File: src/rtl/toggle_pulse_conditioner.sv
// -----------------------------------------------------------------------------
// toggle_pulse_conditioner
//
// Conditions a raw, bouncing, asynchronous input for the T-flip-flop counter
// chain: two-flop synchronizer, counter-qualified debounce FSM, and a
// single-cycle t_pulse on each accepted edge of the selected polarity.
//
// Parameters:
//   DB_CYCLES  consecutive stable FSM samples (minus one) needed to accept a
//              level change; legal range >= 1
//   EDGE_SEL   0 = rising, 1 = falling, 2 = both; any other value acts as 0
//
// Ports:
//   clk      in   clock, rising edge
//   reset_n  in   asynchronous active-low reset
//   din_raw  in   raw asynchronous input (may glitch)
//   t_pulse  out  registered one-cycle pulse per accepted matching edge
//   level    out  registered debounced level
//   busy     out  registered, high while a candidate change is qualified
// -----------------------------------------------------------------------------
module toggle_pulse_conditioner #(
  parameter int unsigned DB_CYCLES = 16,
  parameter int unsigned EDGE_SEL  = 0
) (
  input  logic clk,
  input  logic reset_n,
  input  logic din_raw,
  output logic t_pulse,
  output logic level,
  output logic busy
);

  localparam int unsigned      CNT_W    = $clog2(DB_CYCLES + 1);
  localparam logic [CNT_W-1:0] CNT_LAST = CNT_W'(DB_CYCLES - 1);
  // Unlisted EDGE_SEL values fall back to rising-only.
  localparam logic             RISE_EN  = (EDGE_SEL != 1);
  localparam logic             FALL_EN  = (EDGE_SEL == 1) || (EDGE_SEL == 2);

  typedef enum logic [1:0] {
    IDLE_LO = 2'd0,
    CHK_HI  = 2'd1,
    IDLE_HI = 2'd2,
    CHK_LO  = 2'd3
  } state_t;

  logic             r_s1;
  logic             r_s2;
  state_t           r_state;
  state_t           w_state_nxt;
  logic [CNT_W-1:0] r_cnt;
  logic [CNT_W-1:0] w_cnt_nxt;
  logic             r_pulse;
  logic             w_pulse_nxt;
  logic             r_level;
  logic             w_level_nxt;
  logic             r_busy;
  logic             w_busy_nxt;

  // Two-flop synchronizer; the FSM only ever looks at r_s2.
  always_ff @(posedge clk or negedge reset_n) begin
    if (!reset_n) begin
      r_s1 <= 1'b0;
      r_s2 <= 1'b0;
    end else begin
      r_s1 <= din_raw;
      r_s2 <= r_s1;
    end
  end

  always_ff @(posedge clk or negedge reset_n) begin
    if (!reset_n) begin
      r_state <= IDLE_LO;
      r_cnt   <= '0;
      r_pulse <= 1'b0;
      r_level <= 1'b0;
      r_busy  <= 1'b0;
    end else begin
      r_state <= w_state_nxt;
      r_cnt   <= w_cnt_nxt;
      r_pulse <= w_pulse_nxt;
      r_level <= w_level_nxt;
      r_busy  <= w_busy_nxt;
    end
  end

  // A revert of r_s2 is tested before the terminal count, so a revert on the
  // same edge the count completes rejects the change.
  always_comb begin
    w_state_nxt = r_state;
    w_cnt_nxt   = r_cnt;
    w_pulse_nxt = 1'b0;
    w_level_nxt = r_level;
    case (r_state)
      IDLE_LO: begin
        if (r_s2) begin
          w_state_nxt = CHK_HI;
          w_cnt_nxt   = '0;
        end
      end
      CHK_HI: begin
        if (!r_s2) begin
          w_state_nxt = IDLE_LO;
        end else if (r_cnt == CNT_LAST) begin
          w_state_nxt = IDLE_HI;
          w_level_nxt = 1'b1;
          w_pulse_nxt = RISE_EN;
        end else begin
          w_cnt_nxt = r_cnt + 1'b1;
        end
      end
      IDLE_HI: begin
        if (!r_s2) begin
          w_state_nxt = CHK_LO;
          w_cnt_nxt   = '0;
        end
      end
      CHK_LO: begin
        if (r_s2) begin
          w_state_nxt = IDLE_HI;
        end else if (r_cnt == CNT_LAST) begin
          w_state_nxt = IDLE_LO;
          w_level_nxt = 1'b0;
          w_pulse_nxt = FALL_EN;
        end else begin
          w_cnt_nxt = r_cnt + 1'b1;
        end
      end
      default: begin
        w_state_nxt = IDLE_LO;
        w_level_nxt = 1'b0;
      end
    endcase
    w_busy_nxt = (w_state_nxt == CHK_HI) || (w_state_nxt == CHK_LO);
  end

  assign t_pulse = r_pulse;
  assign level   = r_level;
  assign busy    = r_busy;

endmodule

File: config.mk
export PLATFORM = ihp-sg13g2
export DESIGN_NAME = toggle_pulse_conditioner
export DESIGN_NICKNAME = d
export VERILOG_FILES = /design/src/rtl/toggle_pulse_conditioner.sv
export SDC_FILE = /design/constraint.sdc
export NUM_CORES = 1
export LEC_CHECK = 0
export BUFFER_PORTS_ARGS = -buffer_cell sg13g2_buf_2
export CAP_MARGIN = 20
export CORE_AREA = 20 20 83 86
export CTS_BUF_LIST = sg13g2_buf_4 sg13g2_buf_8 sg13g2_buf_16
export DETAILED_ROUTE_END_ITERATION = 6
export DIE_AREA = 0 0 103 106
export SLEW_MARGIN = 20
export SYNTH_ARGS = -nofsm -noshare
export SYNTH_HDL_FRONTEND = slang
export SYNTH_SLANG_ARGS = --single-unit
File: constraint.sdc
create_clock -name clk -period 0.94 [get_ports clk]
set_input_delay 0.188 -clock clk [delete_from_list [all_inputs] [get_ports clk]]
set_output_delay 0.188 -clock clk [all_outputs]
set_load 0.005 [all_outputs]
==> impl_metrics.tcl, run 1 <==
set metrics [dict create \
    status "completed" \
    die-area_um2 10920 \
    min_period_ps 840.3 \
    worstPathArrival_ps 890 \
    grt_pass1_vias 377 \
    cp_top_family "simple AND/OR/NAND/NOR gates" \
    worst_slew_pin_slew_ps 193.0 \
    cts.clk_slew.worst_paths_ps 40 \
    avgSynthCellArea_um2 19.33 \
    hold_class "input port to flop" \
    yosys.area.top_type "dfrbpq_1" \
    max_freq_mhz 1190 \
    final_cell_mix "dfrbpq_1, inv_1, buf_2" \
    hpwl_um 999.1 \
    vias 350 \
    cts_tree "built" \
    synth_seq_cells 11 \
    setup_viol 0 \
    grt_pass1_wl_um 2145 \
    hold_violations 0 \
    gp_congestion 0.4853 \
    setup_ws_ps 99.67 \
    rsz0062_at_grt "false" \
    die-width_um 103 \
    n_fill_cell 255 \
    yosys.area.top_type_share 0.6061 \
    slew_violations 0 \
    critPathSlowestCell "nand3b_1" \
    avgViaCountPerCell 5.738 \
    fin_worst_skew_ps 2.319 \
    synthCells 46 \
    synth_nets 49 \
    overflow 0 \
    synthTopCellsByArea "dfrbpq_1, o21ai_1, a21oi_1" \
    ant_nets 0 \
    cts_buffers 3 \
    multi_input_area_um2 308.4 \
    critical_path.cell_chain "nand3b_1, nor2_1, mux2_2" \
    numPortBuffers 5 \
    layout-drive-gt1-share 0.1967 \
    p_leak_nw 176.1 \
    synthesis.area_um2 889.1 \
    crit_type "flop to flop" \
    ir_drop_mv 3.932 \
    antenna_cells 0 \
    endpoint_kind "flop" \
    maxCapViolCount 0 \
    yosysWarnings 1 \
    final.period_utilization 0.8940 \
    maxSlewHeadroom 0.9230 \
    antenna_found_initial 0 \
    synthToLayoutAreaGrowth_pct 15.71 \
    hold_slack_ps 107.5 \
    max_stage_delay_ps 220 \
    wl_per_cell_um 20.80 \
    row_count 16 \
    drc_errors 0 \
    grt_use_total 0.01830 \
    start_util 0.2356 \
    drt-total-wl_um 1269 \
    power_density_nw_per_um2 897.2 \
    post-cts-setup-buffer-count 0 \
    nWellTaps 0 \
    placeableCoreArea_um2 3774 \
    fanout_violations 0 \
    crit_path_max_fanout 5 \
    yosysUniqueCellTypes 19 \
    power_mw 0.9230 \
    seq_area_frac_synth 0.6061 \
    layout_commonest_cell "dfrbpq_1" \
    clockBufferDepth 2 \
    io_pins 6 \
    htreeDepth 1 \
    fp.dieH_um 106 \
    postCtsResizedCells 0 \
    cts_hold_buf 0 \
    required_ps 990 \
    drtIter0Drc 10 \
    root_buffer "buf_4" \
    crit_buf_inv 0 \
    clkSinkCount 11 \
    grt_max_degree 9 \
    clock_latency_ps 170 \
    drt_pass1_iterations 4 \
    place_ws_ps 108.0 \
    ff_latch_area_um2 538.9 \
    nets 65 \
    setup-tns-final_ps 0 \
    startpoint_type "flop" \
]
## synthesized netlist by cell type
master	count
dfrbpq_1	11
inv_1	6
o21ai_1	6
a21oi_1	5
nand3b_1	3
nor2_1	2
a21o_1	1
a22oi_1	1
and2_1	1
buf_2	1
mux2_1	1
mux2_2	1
nand2_1	1
nand2b_1	1
nand3_1	1
nor2b_1	1
nor4_2	1
xnor2_1	1
xor2_1	1
## layout make-up
type / instances / share of cell area
flip-flops and latches: 11 / 0.5238
clock inverters: 1 / 0.005291
repair buffers: 12 / 0.09700
clock buffers: 3 / 0.04233
multi-input cells: 28 / 0.2998
inverters: 6 / 0.03175
## where the power goes
part,internal [mW],switching [mW],total (mW)
clock network,0.120,0.0944,0.215
registers,0.651,0.0112,0.662
logic,0.0212,0.0252,0.0464
## worst paths after layout
check | startpoint | end | slack, ps | cells past startpoint
worst min register to register | r_s1 | r_s2 | 200 | 0
max in group asynchronous | reset_n | level | 520 | 2
worst max-delay path | r_cnt[4] | r_state[1] | 100 | 3
min in group asynchronous | reset_n | r_cnt[3] | 250 | 1
worst max register to register | r_cnt[4] | r_state[1] | 100 | 3
worst min-delay path | din_raw | r_s1 | 110 | 1
## logic make-up (layout without fill, tap and decap cells)
kind of cell / after synthesis / after routing / share of synthesized area
flops: 11 / 11 / 0.6061
mux: 2 / 2 / 0.04286
buf+inv: 7 / 22 / 0.04694
xor+xnor: 2 / 2 / 0.03265
compound gates: 13 / 13 / 0.1387
simple gates: 11 / 11 / 0.1327
## registers in the layout (all words and copies together), names as in the netlist
| register | cells |
|---|---|
| r_state | 2 |
| level | 1 |
| t_pulse | 1 |
| r_s1 | 1 |
| r_cnt | 5 |
| r_s2 | 1 |
## metrics by stage
stage | instances | cell area, µm² | util
global placement | 57 | 979.8 | 0.2596
global route | 61 | 1029 | 0.2726
detailed placement | 57 | 979.8 | 0.2596
floorplan | 46 | 889.1 | -
finish | 61 | 1029 | 0.2726
CTS | 61 | 1029 | 0.2726
## per-layer routing
layer / GRT usage / routed length [µm] / vias up
Metal1: - / - / 194
Metal2: 0.04460 / 683 / 154
Metal3: 0.03061 / 566 / 2
Metal4: 0 / 19 / 0
Metal5: 0 / 0 / -
Power figures use the tool's default switching activity.
==> inputs of run 2 (changes only) <==
--- a/config.mk
+++ b/config.mk
@@ -5,12 +5,14 @@
 export SDC_FILE = /design/constraint.sdc
 export NUM_CORES = 1
 export LEC_CHECK = 0
+export ABC_AREA = 1
 export BUFFER_PORTS_ARGS = -buffer_cell sg13g2_buf_2
 export CAP_MARGIN = 20
 export CORE_AREA = 20 20 83 86
 export CTS_BUF_LIST = sg13g2_buf_4 sg13g2_buf_8 sg13g2_buf_16
 export DETAILED_ROUTE_END_ITERATION = 6
 export DIE_AREA = 0 0 103 106
+export SKIP_CTS_REPAIR_TIMING = 1
 export SLEW_MARGIN = 20
 export SYNTH_ARGS = -nofsm -noshare
 export SYNTH_HDL_FRONTEND = slang
==> run 2 against run 1 <==
  * Power down 0.47%
  * Register-to-register slack better by 20 ps
  * Maximum frequency up 2.3%
  * Largest power group unchanged
  * Via count down 2.0%
  * Critical path type unchanged
==> impl_metrics.tcl, run 2 <==
set metrics [dict create \
    placeableCoreArea_um2 3774 \
    max_freq_mhz 1218 \
    status "completed" \
    top_register "r_cnt" \
    setup_ws_ps 118.8 \
    n_fill_cell 264 \
    drt_pass1_iterations 2 \
    die-area_um2 10920 \
    fp.dieH_um 106 \
    clockBufferDepth 2 \
    clock_latency_ps 170 \
    grt_use_total 0.01888 \
    dpl.cell_count 61 \
    grt_pass1_wl_um 2059 \
    ys.flop_type "dfrbpq_1" \
    startpoint_type "flop" \
    synth_nets 57 \
    maxCapViolCount 0 \
    layout-drive-gt1-share 0.2154 \
    grt_pass1_vias 369 \
    cts.clk_slew.worst_paths_ps 40 \
    row_count 16 \
    internal_power_mw 0.7889 \
    yosysWarnings 1 \
    crit_type "flop to flop" \
    clockPowerShare 0.235 \
    nWellTaps 0 \
    drtIter0Drc 21 \
    combPwrFrac 0.044 \
    fin_area_um2 999.7 \
    io_pins 6 \
    synth_common_cells "nand2_1, dfrbpq_1, nor2_1" \
    antenna_cells 0 \
    seq_area_frac_synth 0.6049 \
    whs_path_depth 1 \
    fanout_violations 0 \
    grt_max_degree 9 \
    synthCells 54 \
    ir_drop_mv 3.456 \
    yosys.area.top_type "dfrbpq_1" \
    overflow 0 \
    synthTopCellsByArea "dfrbpq_1, nand2_1, nor2_1" \
    crit_path_max_fanout 5 \
    gp_congestion 0.4831 \
    rsz0062_at_grt "false" \
    nets 69 \
    synthesis.area_um2 890.9 \
    worstPathArrival_ps 870 \
    hpwl_um 934.5 \
    hold_class "input port to flop" \
    final_cell_mix "nand2_1, dfrbpq_1, nor2_1" \
    avgViaCountPerCell 5.277 \
    required_ps 990 \
    switchingPower_mw 0.1296 \
    largestRegisters "r_cnt: 5 flops, r_state: 2 flops" \
    numPortBuffers 5 \
    p_leak_nw 175.1 \
    avgSynthCellArea_um2 16.50 \
    drt-total-wl_um 1201 \
    root_buffer "buf_4" \
    yosys.area.top_type_share 0.6049 \
    synthToLayoutAreaGrowth_pct 12.22 \
    start_util 0.2361 \
    cts_buffers 3 \
    final.period_utilization 0.8736 \
    switching_share 0.1410 \
    cts_tree "built" \
    place_ws_ps 132.8 \
    fin_worst_skew_ps 0.8166 \
    maxSlewHeadroom 0.9400 \
    largest_reg_flops 5 \
    seq_power_share 0.721 \
    min_period_ps 821.2 \
    hold_violations 0 \
    die-width_um 103 \
    endpoint_kind "flop" \
    slew_violations 0 \
    clkSinkCount 11 \
    synth_seq_cells 11 \
    power_density_nw_per_um2 918.9 \
    antenna_found_initial 0 \
    layout_commonest_cell "nand2_1" \
    reg2reg_depth 6 \
    worst_slew_pin_slew_ps 150.5 \
    drc_errors 0 \
    ant_nets 0 \
    wl_per_cell_um 18.48 \
    post_dp_cell_area_um2 950.7 \
    htreeDepth 1 \
    vias 343 \
    yosysUniqueCellTypes 13 \
    setup_viol 0 \
    stdcell_count 65 \
    synth.most_common_cell "nand2_1" \
    postLayoutCoreUtil 0.2649 \
    setup-tns-final_ps 0 \
]
==> run 2: layout make-up <==
class	instances	area, µm²	area share
clock inverter	1	5.443	0.005445
inverter	6	34.47	0.03448
sequential	11	538.9	0.5390
timing repair buffer	7	59.88	0.05989
clock buffer	3	43.55	0.04356
multi-input combinational	37	317.5	0.3176
==> run 2: path summary, 6_finish.rpt <==
check / start / endpoint / slack (ps)
worst max-delay path: r_cnt[0] / r_cnt[2] / 120
worst min-delay path: din_raw / r_s1 / 100
worst max register to register: r_cnt[0] / r_cnt[2] / 120
min in group asynchronous: reset_n / r_s1 / 270
worst min register to register: r_s1 / r_s2 / 200
max in group asynchronous: reset_n / r_cnt[1] / 500
==> run 2: cell families after synthesis <==
kind of cell              count (synthesis)  synth area share
AOI/OAI and AO/OA                         3           0.03055
xor gates and xnor gates                  1           0.01629
DFF                                      11            0.6049
buffers and inverters                     6           0.03870
and+or+nand+nor                          33            0.3096
==> run 2: stage by stage <==
step                power, mW  hold slack [ps]
floorplan              0.6929            183.6
global placement       0.7099            185.5
detailed placement     0.7111            186.9
CTS                    0.9254            99.02
global route           0.9471            91.83
finish                 0.9187            103.9
==> run 2: critical path: stages, from the launching register on <==
cell      delay (ps)
dfrbpq_1         230
nand2_2           80
nor2b_2           90
nand3_1          110
nand2_1          100
nand2_1           60
nand2_1           40
==> run 2: metal layers <==
metal / track usage / wire length [µm]
Metal2: 0.04276 / 599
Metal3: 0.03390 / 574
Metal4: 0 / 26
Metal5: 0 / 0
==> run 2: power by group through the flow <==
stage	Clock [mW]	Combinational (mW)	Sequential [mW]
after floorplan	0	0.0252	0.668
after global placement	0	0.0408	0.669
after detailed placement	0	0.0411	0.670
after CTS	0.221	0.0414	0.663
after global routing	0.237	0.0462	0.664
final	0.216	0.0402	0.663
==> inputs of run 3 (changes only) <==
--- a/config.mk
+++ b/config.mk
@@ -12,6 +12,7 @@
 export CTS_BUF_LIST = sg13g2_buf_4 sg13g2_buf_8 sg13g2_buf_16
 export DETAILED_ROUTE_END_ITERATION = 6
 export DIE_AREA = 0 0 103 106
+export HOLD_SLACK_MARGIN = 0.12
 export SKIP_CTS_REPAIR_TIMING = 1
 export SLEW_MARGIN = 20
 export SYNTH_ARGS = -nofsm -noshare
==> run 3 against run 2 <==
  * Die area is the same
  * Largest cell class unchanged
  * Design area grew 1.6%
  * Final cell count grew 1.5%
  * Critical endpoint unchanged
  * Sequential power is essentially flat
  * Maximum frequency is the same
  * Sequential cell count is the same
==> impl_metrics.tcl, run 3 (synthesized netlist as in run 2, its figures left out) <==
set metrics [dict create \
    layout_commonest_cell "nand2_1" \
    hold_start "r_s1" \
    grt_pass1_vias 369 \
    power_density_nw_per_um2 906.6 \
    antenna_found_initial 0 \
    hold_class "flop to flop" \
    rr_endpoint "r_cnt[2]" \
    critical_path.cell_chain "nand2_2, nor2b_2, nand3_1, nand2_1, nand2_1, nand2_1" \
    critPathSlowestCell "dfrbpq_1" \
    root_buffer "buf_4" \
    drt_pass1_iterations 2 \
    drt-metal2-wl_um 607 \
    hold-path-endpoint "r_s2" \
    io_pins 6 \
    synthToLayoutAreaGrowth_pct 14.05 \
    largest_reg_flops 5 \
    setup-tns-final_ps 0 \
    r2r_setup_slack_ps 120 \
    crit_path_max_fanout 5 \
    post_dp_cell_area_um2 950.7 \
    crit_type "flop to flop" \
    grtUsagemetal3 0.03390 \
    r2r-start "r_cnt[0]" \
    endpoint_kind "flop" \
    fin_area_um2 1016 \
    clock_latency_ps 170 \
    busiest_layer "Metal2" \
    cts_buffers 3 \
    worst_path_most_repeated_cell "nand2_1" \
    metal4_usage 0 \
    nets 70 \
    use_metal2 0.04276 \
    status "completed" \
    grt_pass1_wl_um 2059 \
    required_ps 990 \
    overflow 0 \
    hold_violations 0 \
    avgViaCountPerCell 5.227 \
    hold_slack_ps 198.6 \
    wl_per_cell_um 18.21 \
    final_cell_mix "nand2_1, dfrbpq_1, nor2_1" \
    reg2reg_depth 6 \
    final.period_utilization 0.8736 \
    p_leak_nw 174.3 \
    maxCapViolCount 0 \
    nWellTaps 0 \
    routed-wl-metal3_um 568 \
    max_stage_delay_ps 230 \
    htreeDepth 1 \
    vias 345 \
    max_freq_mhz 1218 \
    startpoint_type "flop" \
    maxSlewHeadroom 0.9400 \
    top_register "r_cnt" \
    hpwl_um 934.5 \
    ant_nets 0 \
    clkSinkCount 11 \
    die-width_um 103 \
    wl_metal4_um 26 \
    grt_use_total 0.01888 \
    layout-drive-gt1-share 0.2121 \
    min_period_ps 821.2 \
    die-area_um2 10920 \
    drc_errors 0 \
    row_count 16 \
    drt-total-wl_um 1202 \
    setup_viol 0 \
    fin_worst_skew_ps 0.8166 \
    ir_drop_mv 3.456 \
    slew_violations 0 \
    placeableCoreArea_um2 3774 \
    gp_congestion 0.4831 \
    drtIter0Drc 19 \
    fp.dieH_um 106 \
    worst_slew_pin_slew_ps 150.5 \
    rsz0062_at_grt "false" \
    worstPathArrival_ps 870 \
    cts.clk_slew.worst_paths_ps 40 \
    cts_tree "built" \
    start_util 0.2361 \
    fanout_violations 0 \
    largestRegisters "r_cnt: 5 flops, r_state: 2 flops" \
    numPortBuffers 5 \
    whs_path_depth 0 \
    antenna_cells 0 \
    clockBufferDepth 2 \
    grt_max_degree 9 \
]
## run 3: cell types whose count changed in the layout (fill, tap and decap cells not counted), sizes merged
| cell | change |
|---|---|
| dlygate4sd3 | +1 |
## run 3: worst max-delay path by stage
| stage | from | endpoint | slack (ps) | depth (start not counted) |
|---|---|---|---|---|
| after floorplan | r_cnt[0] | r_cnt[0] | 230 | 6 |
| after global placement | r_cnt[0] | r_cnt[2] | 150 | 5 |
| after detailed placement | r_cnt[0] | r_cnt[1] | 130 | 6 |
| after CTS | r_cnt[0] | r_cnt[0] | 120 | 6 |
| after global routing | r_cnt[0] | r_cnt[2] | 4 | 6 |
| final | r_cnt[0] | r_cnt[2] | 120 | 6 |
## run 3: per-stage QoR
step	cells	power (mW)	utilization	setup WS, ps
floorplan	54	0.6929	-	226.1
global placement	61	0.7099	0.2519	154.7
detailed placement	61	0.7111	0.2519	132.8
CTS	65	0.9254	0.2649	115.9
global route	66	0.9497	0.2692	3.627
finish	66	0.9212	0.2692	118.8
## run 3: cell type report
class                           count  area [µm²]
Sequential cell                    11       538.9
Timing Repair Buffer                8       76.20
Multi-Input combinational cell     37       317.5
Clock inverter                      1       5.443
Clock buffer                        3       43.55
Fill cell                         263        2758
Inverter                            6       34.47
## run 3: per-layer routing
metal   share of wire  vias up
Metal5              0        -
Metal4          0.022        0
Metal3           0.47        2
Metal2           0.50      140
Metal1              -      203
## run 3: worst max-delay path, delay by kind of cell (launching register included)
family | cells | cell delay, ps
simple gates | 6 | 480
flops | 1 | 230
## run 3: power by group
part	switching [mW]	internal [mW]	total, mW
registers	0.0122	0.650	0.663
logic	0.0224	0.0203	0.0428
clock network	0.0952	0.120	0.216
